--- src/rtl/wb_writer.sv ---
// Write-back port driver: merges non-stalling ALU results with late multi-cycle
// results buffered in a small FIFO with WAW kill. Optional macro: WB_LATE_BYPASS_EN.
module wb_writer #(
    parameter int DATA_W = 32,
    parameter int ADDR_W = 5,
    parameter int DEPTH  = 4
) (
    input  logic              clk,
    input  logic              rst,
    input  logic              alu_valid,
    input  logic [ADDR_W-1:0] alu_waddr,
    input  logic [DATA_W-1:0] alu_wdata,
    input  logic              late_valid,
    output logic              late_ready,
    input  logic [ADDR_W-1:0] late_waddr,
    input  logic [DATA_W-1:0] late_wdata,
    output logic              we,
    output logic [ADDR_W-1:0] waddr,
    output logic [DATA_W-1:0] wdata,
    input  logic [ADDR_W-1:0] raddr1,
    output logic              pend1,
    input  logic [ADDR_W-1:0] raddr2,
    output logic              pend2,
    output logic [ADDR_W:0]   fifo_cnt
);

    localparam int PW = $clog2(DEPTH);

    logic [ADDR_W-1:0] ent_addr_q  [DEPTH];
    logic [ADDR_W-1:0] ent_addr_d  [DEPTH];
    logic [DATA_W-1:0] ent_data_q  [DEPTH];
    logic [DATA_W-1:0] ent_data_d  [DEPTH];
    logic [DEPTH-1:0]  ent_valid_q, ent_valid_d;
    logic [PW-1:0]     head_q, head_d, tail_q, tail_d;
    logic [ADDR_W:0]   cnt_q, cnt_d;
    logic              we_q, we_d;
    logic [ADDR_W-1:0] waddr_q, waddr_d;
    logic [DATA_W-1:0] wdata_q, wdata_d;

    logic push, pop, kill, bypass, push_store;

    always_comb begin
        late_ready = rst & (cnt_q < (ADDR_W + 1)'(DEPTH));
        push       = late_valid & late_ready;
        kill       = alu_valid & (alu_waddr != '0);
        pop        = ~alu_valid & (cnt_q != '0);
`ifdef WB_LATE_BYPASS_EN
        bypass     = push & (cnt_q == '0) & ~alu_valid & (late_waddr != '0);
`else
        bypass     = 1'b0;
`endif
        push_store = push & (late_waddr != '0) & ~bypass;
    end

    // Queue update: kill, pop and push touch distinct slots except the
    // pushed slot, whose valid bit already folds in the same-cycle kill.
    always_comb begin
        ent_addr_d  = ent_addr_q;
        ent_data_d  = ent_data_q;
        ent_valid_d = ent_valid_q;
        for (int unsigned i = 0; i < DEPTH; i++) begin
            if (kill && ent_addr_q[i] == alu_waddr)
                ent_valid_d[i] = 1'b0;
        end
        if (pop)
            ent_valid_d[head_q] = 1'b0;
        if (push_store) begin
            ent_addr_d[tail_q]  = late_waddr;
            ent_data_d[tail_q]  = late_wdata;
            ent_valid_d[tail_q] = ~(kill && late_waddr == alu_waddr);
        end
        head_d = head_q + PW'(pop);
        tail_d = tail_q + PW'(push_store);
        cnt_d  = cnt_q + {{ADDR_W{1'b0}}, push_store} - {{ADDR_W{1'b0}}, pop};
    end

    always_comb begin
        we_d    = 1'b0;
        waddr_d = waddr_q;
        wdata_d = wdata_q;
        if (alu_valid) begin
            if (kill) begin
                we_d    = 1'b1;
                waddr_d = alu_waddr;
                wdata_d = alu_wdata;
            end
        end else if (pop) begin
            if (ent_valid_q[head_q]) begin
                we_d    = 1'b1;
                waddr_d = ent_addr_q[head_q];
                wdata_d = ent_data_q[head_q];
            end
        end else if (bypass) begin
            we_d    = 1'b1;
            waddr_d = late_waddr;
            wdata_d = late_wdata;
        end
    end

    always_comb begin
        pend1 = 1'b0;
        pend2 = 1'b0;
        for (int unsigned i = 0; i < DEPTH; i++) begin
            if (ent_valid_q[i] && ent_addr_q[i] == raddr1) pend1 = 1'b1;
            if (ent_valid_q[i] && ent_addr_q[i] == raddr2) pend2 = 1'b1;
        end
        if (push_store && late_waddr == raddr1) pend1 = 1'b1;
        if (push_store && late_waddr == raddr2) pend2 = 1'b1;
        pend1 = pend1 & (raddr1 != '0);
        pend2 = pend2 & (raddr2 != '0);
    end

    always_ff @(posedge clk or negedge rst) begin
        if (!rst) begin
            for (int unsigned i = 0; i < DEPTH; i++) begin
                ent_addr_q[i] <= '0;
                ent_data_q[i] <= '0;
            end
            ent_valid_q <= '0;
            head_q      <= '0;
            tail_q      <= '0;
            cnt_q       <= '0;
            we_q        <= 1'b0;
            waddr_q     <= '0;
            wdata_q     <= '0;
        end else begin
            ent_addr_q  <= ent_addr_d;
            ent_data_q  <= ent_data_d;
            ent_valid_q <= ent_valid_d;
            head_q      <= head_d;
            tail_q      <= tail_d;
            cnt_q       <= cnt_d;
            we_q        <= we_d;
            waddr_q     <= waddr_d;
            wdata_q     <= wdata_d;
        end
    end

    assign we       = we_q;
    assign waddr    = waddr_q;
    assign wdata    = wdata_q;
    assign fifo_cnt = cnt_q;

endmodule
--- config.mk ---
export PLATFORM = ihp-sg13g2
export DESIGN_NAME = wb_writer
export DESIGN_NICKNAME = d
export VERILOG_FILES = /design/src/rtl/wb_writer.sv
export SDC_FILE = /design/constraint.sdc
export NUM_CORES = 1
export LEC_CHECK = 0
export ABC_CLOCK_PERIOD_IN_PS = 2400
export BUFFER_PORTS_ARGS = -buffer_cell sg13g2_buf_2
export CAP_MARGIN = 5
export CORE_MARGIN = 30
export CORE_UTILIZATION = 63
export DETAILED_ROUTE_END_ITERATION = 6
export HOLD_SLACK_MARGIN = 0.1
export PLACE_DENSITY_LB_ADDON = 0.05
export SKIP_CTS_REPAIR_TIMING = 1
export SLEW_MARGIN = 25
export SYNTH_ARGS = -nofsm -noshare
export SYNTH_HDL_FRONTEND = slang
export SYNTH_SLANG_ARGS = --single-unit
--- constraint.sdc ---
create_clock -name clk -period 2.4 [get_ports clk]
set_input_delay 0.12 -clock clk [delete_from_list [all_inputs] [get_ports clk]]
set_output_delay 0.12 -clock clk [all_outputs]
set_load 0.005 [all_outputs]
==> run_results.csv, run 1 <==
group,metric,value,unit
outcome,outcome,"complete, but fails checks",
outcome,violations,"max-fanout violations",
global_route,grt_antenna_before_repair,0,
global_route,grt_pass1_wl,54.88,mm
timing,finalMaxSlewViolations,0,
worst_hold_path,min_from,"alu_waddr[1]",
timing,drv_fanout,1,
place,place_congestion,0.5426,
worst_setup_path,cp_max_fo,6,
finish,fin_cells,1068,
finish,multi_input_area,7490,um2
worst_setup_path,cpPeakStageDelay,0.30,ns
worst_setup_path,r2r_setup_slack,0.54,ns
finish,area_growth,18.48,%
logic_synthesis,syn_inst,804,
worst_setup_path,crit_arrival,1.86,ns
finish,drive_gt1_share,18.26,%
floorplan,die_h,231.5,um
global_route,grtUsageTotal,8.828,%
routing,dr.first_iter.drc_count,405,
finish,final_net_count,1150,
routing,metal2Wirelength,20.82,mm
flow_run,cap_violations,0,
power,leakage,635.9,nW
routing,vias,7110,
logic_synthesis,synthTopCellsByArea,"dfrbpq_1 53%, mux2_1 15%, mux4_1 7.8%, xor2_1 4.3%, buf_16 2.2%",
worst_setup_path,r2r_start,"fifo_cnt[4]",
timing,skew,0.01001,ns
worst_setup_path,r2r-end,"ent_data_q[33]",
floorplan,coreArea,29070,um2
worst_setup_path,path_cells,"nor4_2 > and2_1 > and2_1 > buf_1 > nand4_1 > a22oi_1 > buf_2",
timing,rsz0062_at_grt,"no",
routing,top_layer,"Metal5",
clocking,cts_tree,"built",
routing,first_pass_iters,4,
worst_hold_path,hp-class,"in2reg",
worst_setup_path,cp.required,2.28,ns
global_route,grt_pass1_vias,7184,
logic_synthesis,syn_area,18540,um2
floorplan,rows,45,
timing,fin_crit_sh,82.31,%
routing,ant_nets,0,
logic_synthesis,yosysSeqAreaShare,52.85,%
clocking,clk_pin_slew_worst_paths,0.03,ns
worst_setup_path,ff2ff_path_depth,5,
logic_synthesis,yosysTopAreaCellShare,52.85,%
timing,worst_pin_slew,0.6163,ns
routing,wl_metal3,15.91,mm
worst_setup_path,endpoint_kind,"output pin",
worst_setup_path,startpoint_type,"register",
floorplan,pin_count,135,
worst_setup_path,criticalPathCategory,"reg2out",
clocking,cts_root_buf,"buf_8",
floorplan,die_area,53610,um2
clocking,insertion_delay,0.38,ns
timing,hold_violations,0,
timing,fin_crit,1.975,ns
place,dp_cells,940,
power,irDropWorstVdd,0.007256,V
clocking,clkSinkCount,200,
place,dp_hpwl,27.89,mm
finish,fillerInstances,1110,
clocking,htreeDepth,5,
routing,routed_wl,37.69,mm
logic_synthesis,synth-seq-cells,200,
power,power.density,613.5,nW/um2
logic_synthesis,syn_avg_cell_area,23.06,um2
floorplan,n_tap_cell,0,
finish,antenna_cells,0,
place,portBuffers,134,
logic_synthesis,yosys_warnings,1,
timing,finalSetupTns,0,ns
timing,relSlewSlack,75.42,%
clocking,cts_buffer_depth,3,
global_route,grt-ovfl-total,0,
worst_setup_path,crit_slowest_cell,"nor4_2",
timing,fmax,0.5062,GHz
logic_synthesis,yosys.area.top_type,"dfrbpq_1",
worst_hold_path,timing.hold.worst_endpoint,"waddr[1]",
logic_synthesis,synth_nets,892,
clocking,numCtsBuffers,49,
worst_setup_path,cpMostUsedCell,"and2_1",
routing,wl_metal4,959,um
worst_hold_path,hold_path_depth,4,
routing,routedWlPerCell,35.29,um
timing,finalSetupViolations,0,
floorplan,die_w,231.5,um
floorplan,start_util,63.78,%
global_route,grt_start_max_net_pins,17,
routing,viasPerCell,6.657,
logic_synthesis,synth_cell_types,30,
finish,seq_area,9798,um2
routing,drcViolationCount,0,
==> cell usage after synthesis, drive strengths merged <==
cell	instances
nor3	9
and3	1
o21ai	43
xor2	55
nand3b	3
nor4	14
or2	1
a21oi	43
and2	38
dfrbpq	200
a21o	2
mux2	149
mux4	38
and4	3
nand4	13
a22oi	2
nand2b	2
nand3	11
nand2	40
inv	12
or3	1
nor2	6
xnor2	27
buf	91
==> power by group <==
| group | internal (mW) | switching, mW |
|---|---|---|
| clock | 1.99 | 1.01 |
| sequential | 6.61 | 0.739 |
| combinational | 1.98 | 1.14 |
==> worst max path at each step <==
stage	start	endpoint	depth (start not counted)
floorplan	fifo_cnt[4]	ent_addr_q[18]	8
global placement	fifo_cnt[4]	ent_data_q[47]	5
detailed placement	fifo_cnt[4]	ent_data_q[33]	5
CTS	fifo_cnt[4]	pend1	7
global route	fifo_cnt[3]	pend1	7
finish	fifo_cnt[4]	pend1	7
==> layout make-up <==
cell class	count	area share, %
clock buffers	49	6.848
inverters	12	0.2974
flip-flops and latches	200	44.61
repair buffers	298	13.94
clock inverters	8	0.1983
multi-input cells	501	34.10
==> critical path, delay by kind of cell, from the launching register on <==
family | cells | cell delay, ns
compound gates | 1 | 0.12
simple gates | 4 | 0.86
buf+inv | 2 | 0.30
flops | 1 | 0.21
==> stage by stage <==
| stage | hold WS [ns] | total power [mW] | setup WS (ns) | cell area (um2) | utilization, % |
|---|---|---|---|---|---|
| after CTS | -0.06976 | 13.43 | 0.4197 | 20800 | 71.57 |
| after floorplan | 0.2170 | 9.520 | 1.106 | 18540 | - |
| after global placement | 0.2717 | 10.29 | 0.6881 | 19260 | 66.25 |
| after global routing | 0.1096 | 13.98 | 0.3388 | 21960 | 75.56 |
| final | 0.1150 | 13.47 | 0.4246 | 21960 | 75.56 |
| after detailed placement | 0.2780 | 10.43 | 0.5500 | 19260 | 66.25 |
==> metal layers <==
layer | GRT usage [%] | vias up
Metal1 | - | 3554
Metal2 | 22.40 | 3399
Metal3 | 13.76 | 155
Metal4 | 0.08848 | 2
Metal5 | 0 | -
==> flip-flops by register name, indices dropped and copies added, names as in the netlist <==
register and count:
ent_data_q 128, wdata 32, ent_addr_q 20, fifo_cnt 6, waddr 5, ent_valid_q 4
head_q 2, tail_q 2, we 1
==> cell families after synthesis <==
logic type | count (synthesis) | share of synthesized area (%)
muxes | 187 | 22.39
xor gates and xnor gates | 82 | 6.421
AOI/OAI and AO/OA | 90 | 4.580
and+or+nand+nor | 142 | 7.008
buffers and inverters | 103 | 6.744
DFF | 200 | 52.85
==> layout by cell type (no fill, tap or decap), types with 16 or more instances in the layout <==
cell type,count
dfrbpq_1,200
a21oi_1,39
xnor2_1,27
buf_2,141
buf_1,86
mux4_1,38
mux2_1,149
nand2_1,40
buf_16,16
o21ai_1,43
dlygate4sd3_1,71
xor2_1,55
inv_1,20
buf_8,33
and2_1,38
Power figures use the tool's default switching activity.
==> run 2: changes to the inputs <==
--- a/config.mk
+++ b/config.mk
@@ -5,11 +5,11 @@
 export SDC_FILE = /design/constraint.sdc
 export NUM_CORES = 1
 export LEC_CHECK = 0
-export ABC_CLOCK_PERIOD_IN_PS = 2400
+export ABC_CLOCK_PERIOD_IN_PS = 2000
 export BUFFER_PORTS_ARGS = -buffer_cell sg13g2_buf_2
 export CAP_MARGIN = 5
 export CORE_MARGIN = 30
-export CORE_UTILIZATION = 63
+export CORE_UTILIZATION = 58
 export DETAILED_ROUTE_END_ITERATION = 6
 export HOLD_SLACK_MARGIN = 0.1
 export PLACE_DENSITY_LB_ADDON = 0.05
==> constraint.sdc (replaced) <==
create_clock -name clk -period 2 [get_ports clk]
set_input_delay 0.1 -clock clk [delete_from_list [all_inputs] [get_ports clk]]
set_output_delay 0.1 -clock clk [all_outputs]
set_load 0.005 [all_outputs]
==> run_results.csv, run 2 (synthesized netlist as in run 1, its figures left out) <==
group,metric,value,unit
place,place_congestion,0.5350,
timing,fin_hold_ws,0.09271,ns
clocking,cts_tree,"built",
place,dp_hpwl,28.75,mm
floorplan,die_area,57020,um2
finish,largest_register,"ent_data_q",
floorplan,coreArea,31640,um2
routing,viasPerCell,6.597,
timing,skew,0.006169,ns
timing,finalSetupTns,0,ns
timing,finalSetupViolations,0,
worst_setup_path,criticalPathCategory,"reg2out",
global_route,grt-ovfl-total,0,
worst_setup_path,cp.required,1.90,ns
clocking,clkSinkCount,200,
timing,fmax,0.5430,GHz
outcome,outcome,"complete, but fails checks",
finish,layout_commonest_cell,"dfrbpq_1",
clocking,htreeDepth,5,
finish,drive_gt1_share,18.39,%
routing,first_pass_iters,4,
global_route,grtUsageTotal,8.587,%
floorplan,die_h,238.8,um
timing,relSlewSlack,85.24,%
timing,fin_crit_sh,92.09,%
timing,drv_fanout,1,
finish,area_growth,18.72,%
floorplan,n_tap_cell,0,
finish,fin_cells,1071,
worst_setup_path,startpoint_type,"register",
routing,ant_nets,0,
finish,layout_common_cells,"200 x dfrbpq_1, 149 x mux2_1, 141 x buf_2",
worst_setup_path,cp_max_fo,7,
place,dp_cells,943,
power,leakage,785.2,nW
flow_run,cap_violations,0,
floorplan,pin_count,135,
global_route,grt_pass1_vias,7405,
timing,worst_pin_slew,0.3701,ns
routing,vias,7065,
floorplan,start_util,58.59,%
clocking,insertion_delay,0.37,ns
timing,hold_violations,0,
floorplan,rows,47,
outcome,violations,"max-fanout violations",
global_route,grt_start_max_net_pins,17,
routing,dr.first_iter.drc_count,322,
finish,antenna_cells,0,
floorplan,die_w,238.8,um
finish,fillerInstances,1356,
timing,fin_crit,1.842,ns
place,portBuffers,134,
clocking,numCtsBuffers,49,
worst_setup_path,endpoint_kind,"output pin",
power,irDropWorstVdd,0.006399,V
finish,largest_reg_flops,128,
power,power.density,735.5,nW/um2
global_route,grt_pass1_wl,56.68,mm
routing,drcViolationCount,0,
worst_hold_path,hp-class,"in2reg",
clocking,clk_pin_slew_worst_paths,0.03,ns
finish,final_util,69.56,%
global_route,grt_antenna_before_repair,0,
power,power.total,16.19,mW
timing,rsz0062_at_grt,"no",
clocking,cts_root_buf,"buf_8",
routing,routed_wl,38.43,mm
clocking,cts_buffer_depth,3,
finish,final_net_count,1153,
routing,routedWlPerCell,35.88,um
worst_setup_path,crit_arrival,1.74,ns
timing,finalMaxSlewViolations,0,
## run 2: power by group
group | switching [mW] | internal (mW)
registers | 0.901 | 7.93
clock network | 1.21 | 2.39
logic | 1.37 | 2.39
## run 2: final timing paths
kind                       slack [ns]  depth (start not counted)               to          from
setup / recovery                 0.16                          6            pend1   fifo_cnt[4]
hold / removal                   0.09                          4         waddr[1]  alu_waddr[1]
setup reg to reg                 0.36                          5  ent_data_q[113]   fifo_cnt[4]
hold reg to reg                  0.28                          2         waddr[4]      waddr[4]
max in group asynchronous        0.57                          6   ent_addr_q[10]           rst
min in group asynchronous        0.34                          2   ent_data_q[17]           rst
## run 2: worst max-delay path, stage by stage (launching register included)
cell	delay, ns
dfrbpq_1	0.22
nor4_2	0.27
and2_1	0.22
and2_1	0.24
nand4_1	0.19
a22oi_1	0.13
buf_2	0.10
## run 2: stage by stage
stage               setup WS (ns)  area [um2]
finish                     0.1583       22010
CTS                        0.1543       20850
global placement           0.4353       19300
floorplan                  0.7056       18540
detailed placement         0.3788       19300
global route              0.03749       22010
## run 2: cell type report
type                            instances  area [um2]  share of cell area (%)
Clock buffer                           49        1504                   6.834
Clock inverter                          8       43.55                  0.1979
Inverter                               12       65.32                  0.2968
Multi-Input combinational cell        501        7490                   34.03
Sequential cell                       200        9798                   44.52
Timing Repair Buffer                  301        3108                   14.12
## run 2: routing by layer
metal / vias up / wire, um / GRT usage, %
Metal5: - / 44 / 0
Metal4: 6 / 596 / 0.03770
Metal3: 120 / 17170 / 14.00
Metal2: 3393 / 20620 / 21.04
Metal1: 3546 / - / -
==> run 3: changes to the inputs <==
--- a/config.mk
+++ b/config.mk
@@ -5,11 +5,11 @@
 export SDC_FILE = /design/constraint.sdc
 export NUM_CORES = 1
 export LEC_CHECK = 0
-export ABC_CLOCK_PERIOD_IN_PS = 2000
+export ABC_CLOCK_PERIOD_IN_PS = 2200
 export BUFFER_PORTS_ARGS = -buffer_cell sg13g2_buf_2
 export CAP_MARGIN = 5
 export CORE_MARGIN = 30
-export CORE_UTILIZATION = 58
+export CORE_UTILIZATION = 63
 export DETAILED_ROUTE_END_ITERATION = 6
 export HOLD_SLACK_MARGIN = 0.1
 export PLACE_DENSITY_LB_ADDON = 0.05
==> constraint.sdc (replaced) <==
create_clock -name clk -period 2.2 [get_ports clk]
set_input_delay 0.11 -clock clk [delete_from_list [all_inputs] [get_ports clk]]
set_output_delay 0.11 -clock clk [all_outputs]
set_load 0.005 [all_outputs]
==> run_results.csv, run 3 (synthesized netlist as in run 1, its figures left out) <==
group,metric,value,unit
worst_setup_path,r2r-end,"ent_data_q[68]",
finish,seq_area,9798,um2
timing,finalSetupTns,0,ns
finish,final_net_count,1153,
finish,antenna_cells,0,
finish,area_growth,18.60,%
clocking,cts_root_buf,"buf_8",
finish,largest_reg_flops,128,
timing,relSlewSlack,81.48,%
place,place_congestion,0.5474,
finish,layout_commonest_cell,"dfrbpq_1",
clocking,htreeDepth,5,
worst_hold_path,timing.hold.worst_endpoint,"waddr[3]",
floorplan,n_tap_cell,0,
clocking,clk_pin_slew_worst_paths,0.03,ns
worst_setup_path,ff2ff_path_depth,5,
global_route,grt_antenna_before_repair,0,
timing,fmax,0.5174,GHz
worst_setup_path,r2r_setup_slack,0.42,ns
routing,drcViolationCount,0,
routing,wl_metal3,16.39,mm
timing,worst_pin_slew,0.4643,ns
routing,viasPerCell,6.578,
place,dp_hpwl,27.67,mm
routing,dr.first_iter.drc_count,316,
worst_hold_path,hold_path_depth,4,
timing,fin_crit,1.933,ns
clocking,insertion_delay,0.38,ns
worst_setup_path,cp_max_fo,6,
finish,layout_common_cells,"200 x dfrbpq_1, 149 x mux2_1, 141 x buf_2",
routing,first_pass_iters,4,
timing,finalSetupViolations,0,
timing,hold_violations,0,
routing,metal2Wirelength,19.89,mm
global_route,grt-ovfl-total,0,
finish,multi_input_area,7490,um2
worst_setup_path,critical-path-top-delay-family,"simple AND/OR/NAND/NOR gates",
clocking,cts_buffer_depth,3,
routing,top_layer,"Metal4",
power,power.switching,3.127,mW
floorplan,die_area,53610,um2
worst_setup_path,cp.buffers_inverters,2,
floorplan,die_h,231.5,um
routing,ant_nets,0,
finish,drive_gt1_share,18.21,%
routing,routedWlPerCell,34.52,um
timing,fin_crit_sh,87.86,%
global_route,grt_pass1_wl,54.60,mm
flow_run,cap_violations,0,
timing,skew,0.01411,ns
worst_setup_path,criticalPathCategory,"reg2out",
global_route,grt_pass1_vias,7256,
finish,largest_register,"ent_data_q",
timing,rsz0062_at_grt,"no",
floorplan,coreArea,29070,um2
timing,drv_fanout,1,
place,portBuffers,134,
worst_setup_path,r2r_start,"fifo_cnt[2]",
worst_setup_path,path_cells,"nor4_2 > and2_1 > and2_1 > buf_1 > nand4_1 > a22oi_1 > buf_2",
finish,fillerInstances,1084,
worst_setup_path,cpPeakStageDelay,0.28,ns
clocking,numCtsBuffers,49,
clocking,clkSinkCount,200,
floorplan,die_w,231.5,um
power,p_sw_share,21.31,%
power,power.density,667.4,nW/um2
power,comb_power_share,23.1,%
timing,finalMaxSlewViolations,0,
power,leakage,638.0,nW
worst_hold_path,min_from,"alu_waddr[3]",
power,seq_power_share,54.6,%
worst_setup_path,startpoint_type,"register",
floorplan,pin_count,135,
routing,routed_wl,36.97,mm
power,power.total,14.67,mW
outcome,outcome,"complete, but fails checks",
routing,vias,7045,
global_route,grtUsageTotal,8.741,%
worst_setup_path,crit_slowest_cell,"nor4_2",
worst_setup_path,cpMostUsedCell,"and2_1",
outcome,violations,"max-fanout violations",
floorplan,rows,45,
clocking,cts_tree,"built",
power,irDropWorstVdd,0.005077,V
worst_setup_path,endpoint_kind,"output pin",
floorplan,start_util,63.78,%
worst_hold_path,hp-class,"in2reg",
global_route,grt_start_max_net_pins,17,
worst_setup_path,crit_arrival,1.82,ns
power,p_clk_share,22.3,%
power,p_int,11.54,mW
routing,wl_metal4,689,um
worst_setup_path,cp.required,2.09,ns
[run 3: cell types whose count changed in the layout (fill, tap and decap cells not counted)]
cell,before,now
buf_1,87,89
buf_4,1,0
buf_8,34,33
[run 3: through the flow]
| step | area [um2] | hold slack, ns | utilization, % | worst slack, ns | std cells |
|---|---|---|---|---|---|
| floorplan | 18540 | 0.2070 | - | 0.9056 | 804 |
| global placement | 19280 | 0.2712 | 66.32 | 0.5601 | 943 |
| detailed placement | 19280 | 0.2767 | 66.32 | 0.4403 | 943 |
| CTS | 20830 | -0.08134 | 71.65 | 0.2690 | 1000 |
| global route | 21990 | 0.1022 | 75.64 | 0.1758 | 1071 |
| finish | 21990 | 0.09889 | 75.64 | 0.2671 | 1071 |
[run 3: per-layer routing]
metal   track usage (%)  vias up
Metal5                0        -
Metal4          0.04022        0
Metal3            14.24      130
Metal2            21.44     3365
Metal1                -     3550
[run 3: how the worst max path moves through the flow]
stage	from	endpoint	slack, ns	depth (start not counted)
6_report	fifo_cnt[2]	pend2	0.27	7
5_1_grt	fifo_cnt[4]	pend2	0.18	7
4_1_cts	fifo_cnt[2]	pend2	0.27	7
3_5_place_dp	fifo_cnt[4]	ent_data_q[1]	0.44	5
3_3_place_gp	fifo_cnt[4]	ent_addr_q[16]	0.56	6
2_1_floorplan	fifo_cnt[4]	ent_addr_q[18]	0.91	8
[run 3: worst reg2reg max path, stage by stage, from the launching register on]
cell and delay, ns:
dfrbpq_1 0.23, nor4_2 0.28, and2_1 0.23, nand4_1 0.44
buf_1 0.30, mux2_1 0.19
[run 3: area by class of cell]
| class | count | area share (%) |
|---|---|---|
| Clock buffer | 49 | 6.842 |
| Clock inverter | 8 | 0.1981 |
| Inverter | 12 | 0.2971 |
| Multi-Input combinational cell | 501 | 34.07 |
| Sequential cell | 200 | 44.57 |
| Timing Repair Buffer | 301 | 14.03 |
[run 3: power groups by stage]
stage / sequential, mW / clock [mW] / combinational (mW)
2_1_floorplan: 7.62 / 0 / 2.77
3_3_place_gp: 7.98 / 0 / 3.24
3_5_place_dp: 8.06 / 0 / 3.30
4_1_cts: 8.02 / 3.29 / 3.34
5_1_grt: 8.15 / 3.44 / 3.66
6_report: 8.02 / 3.27 / 3.39
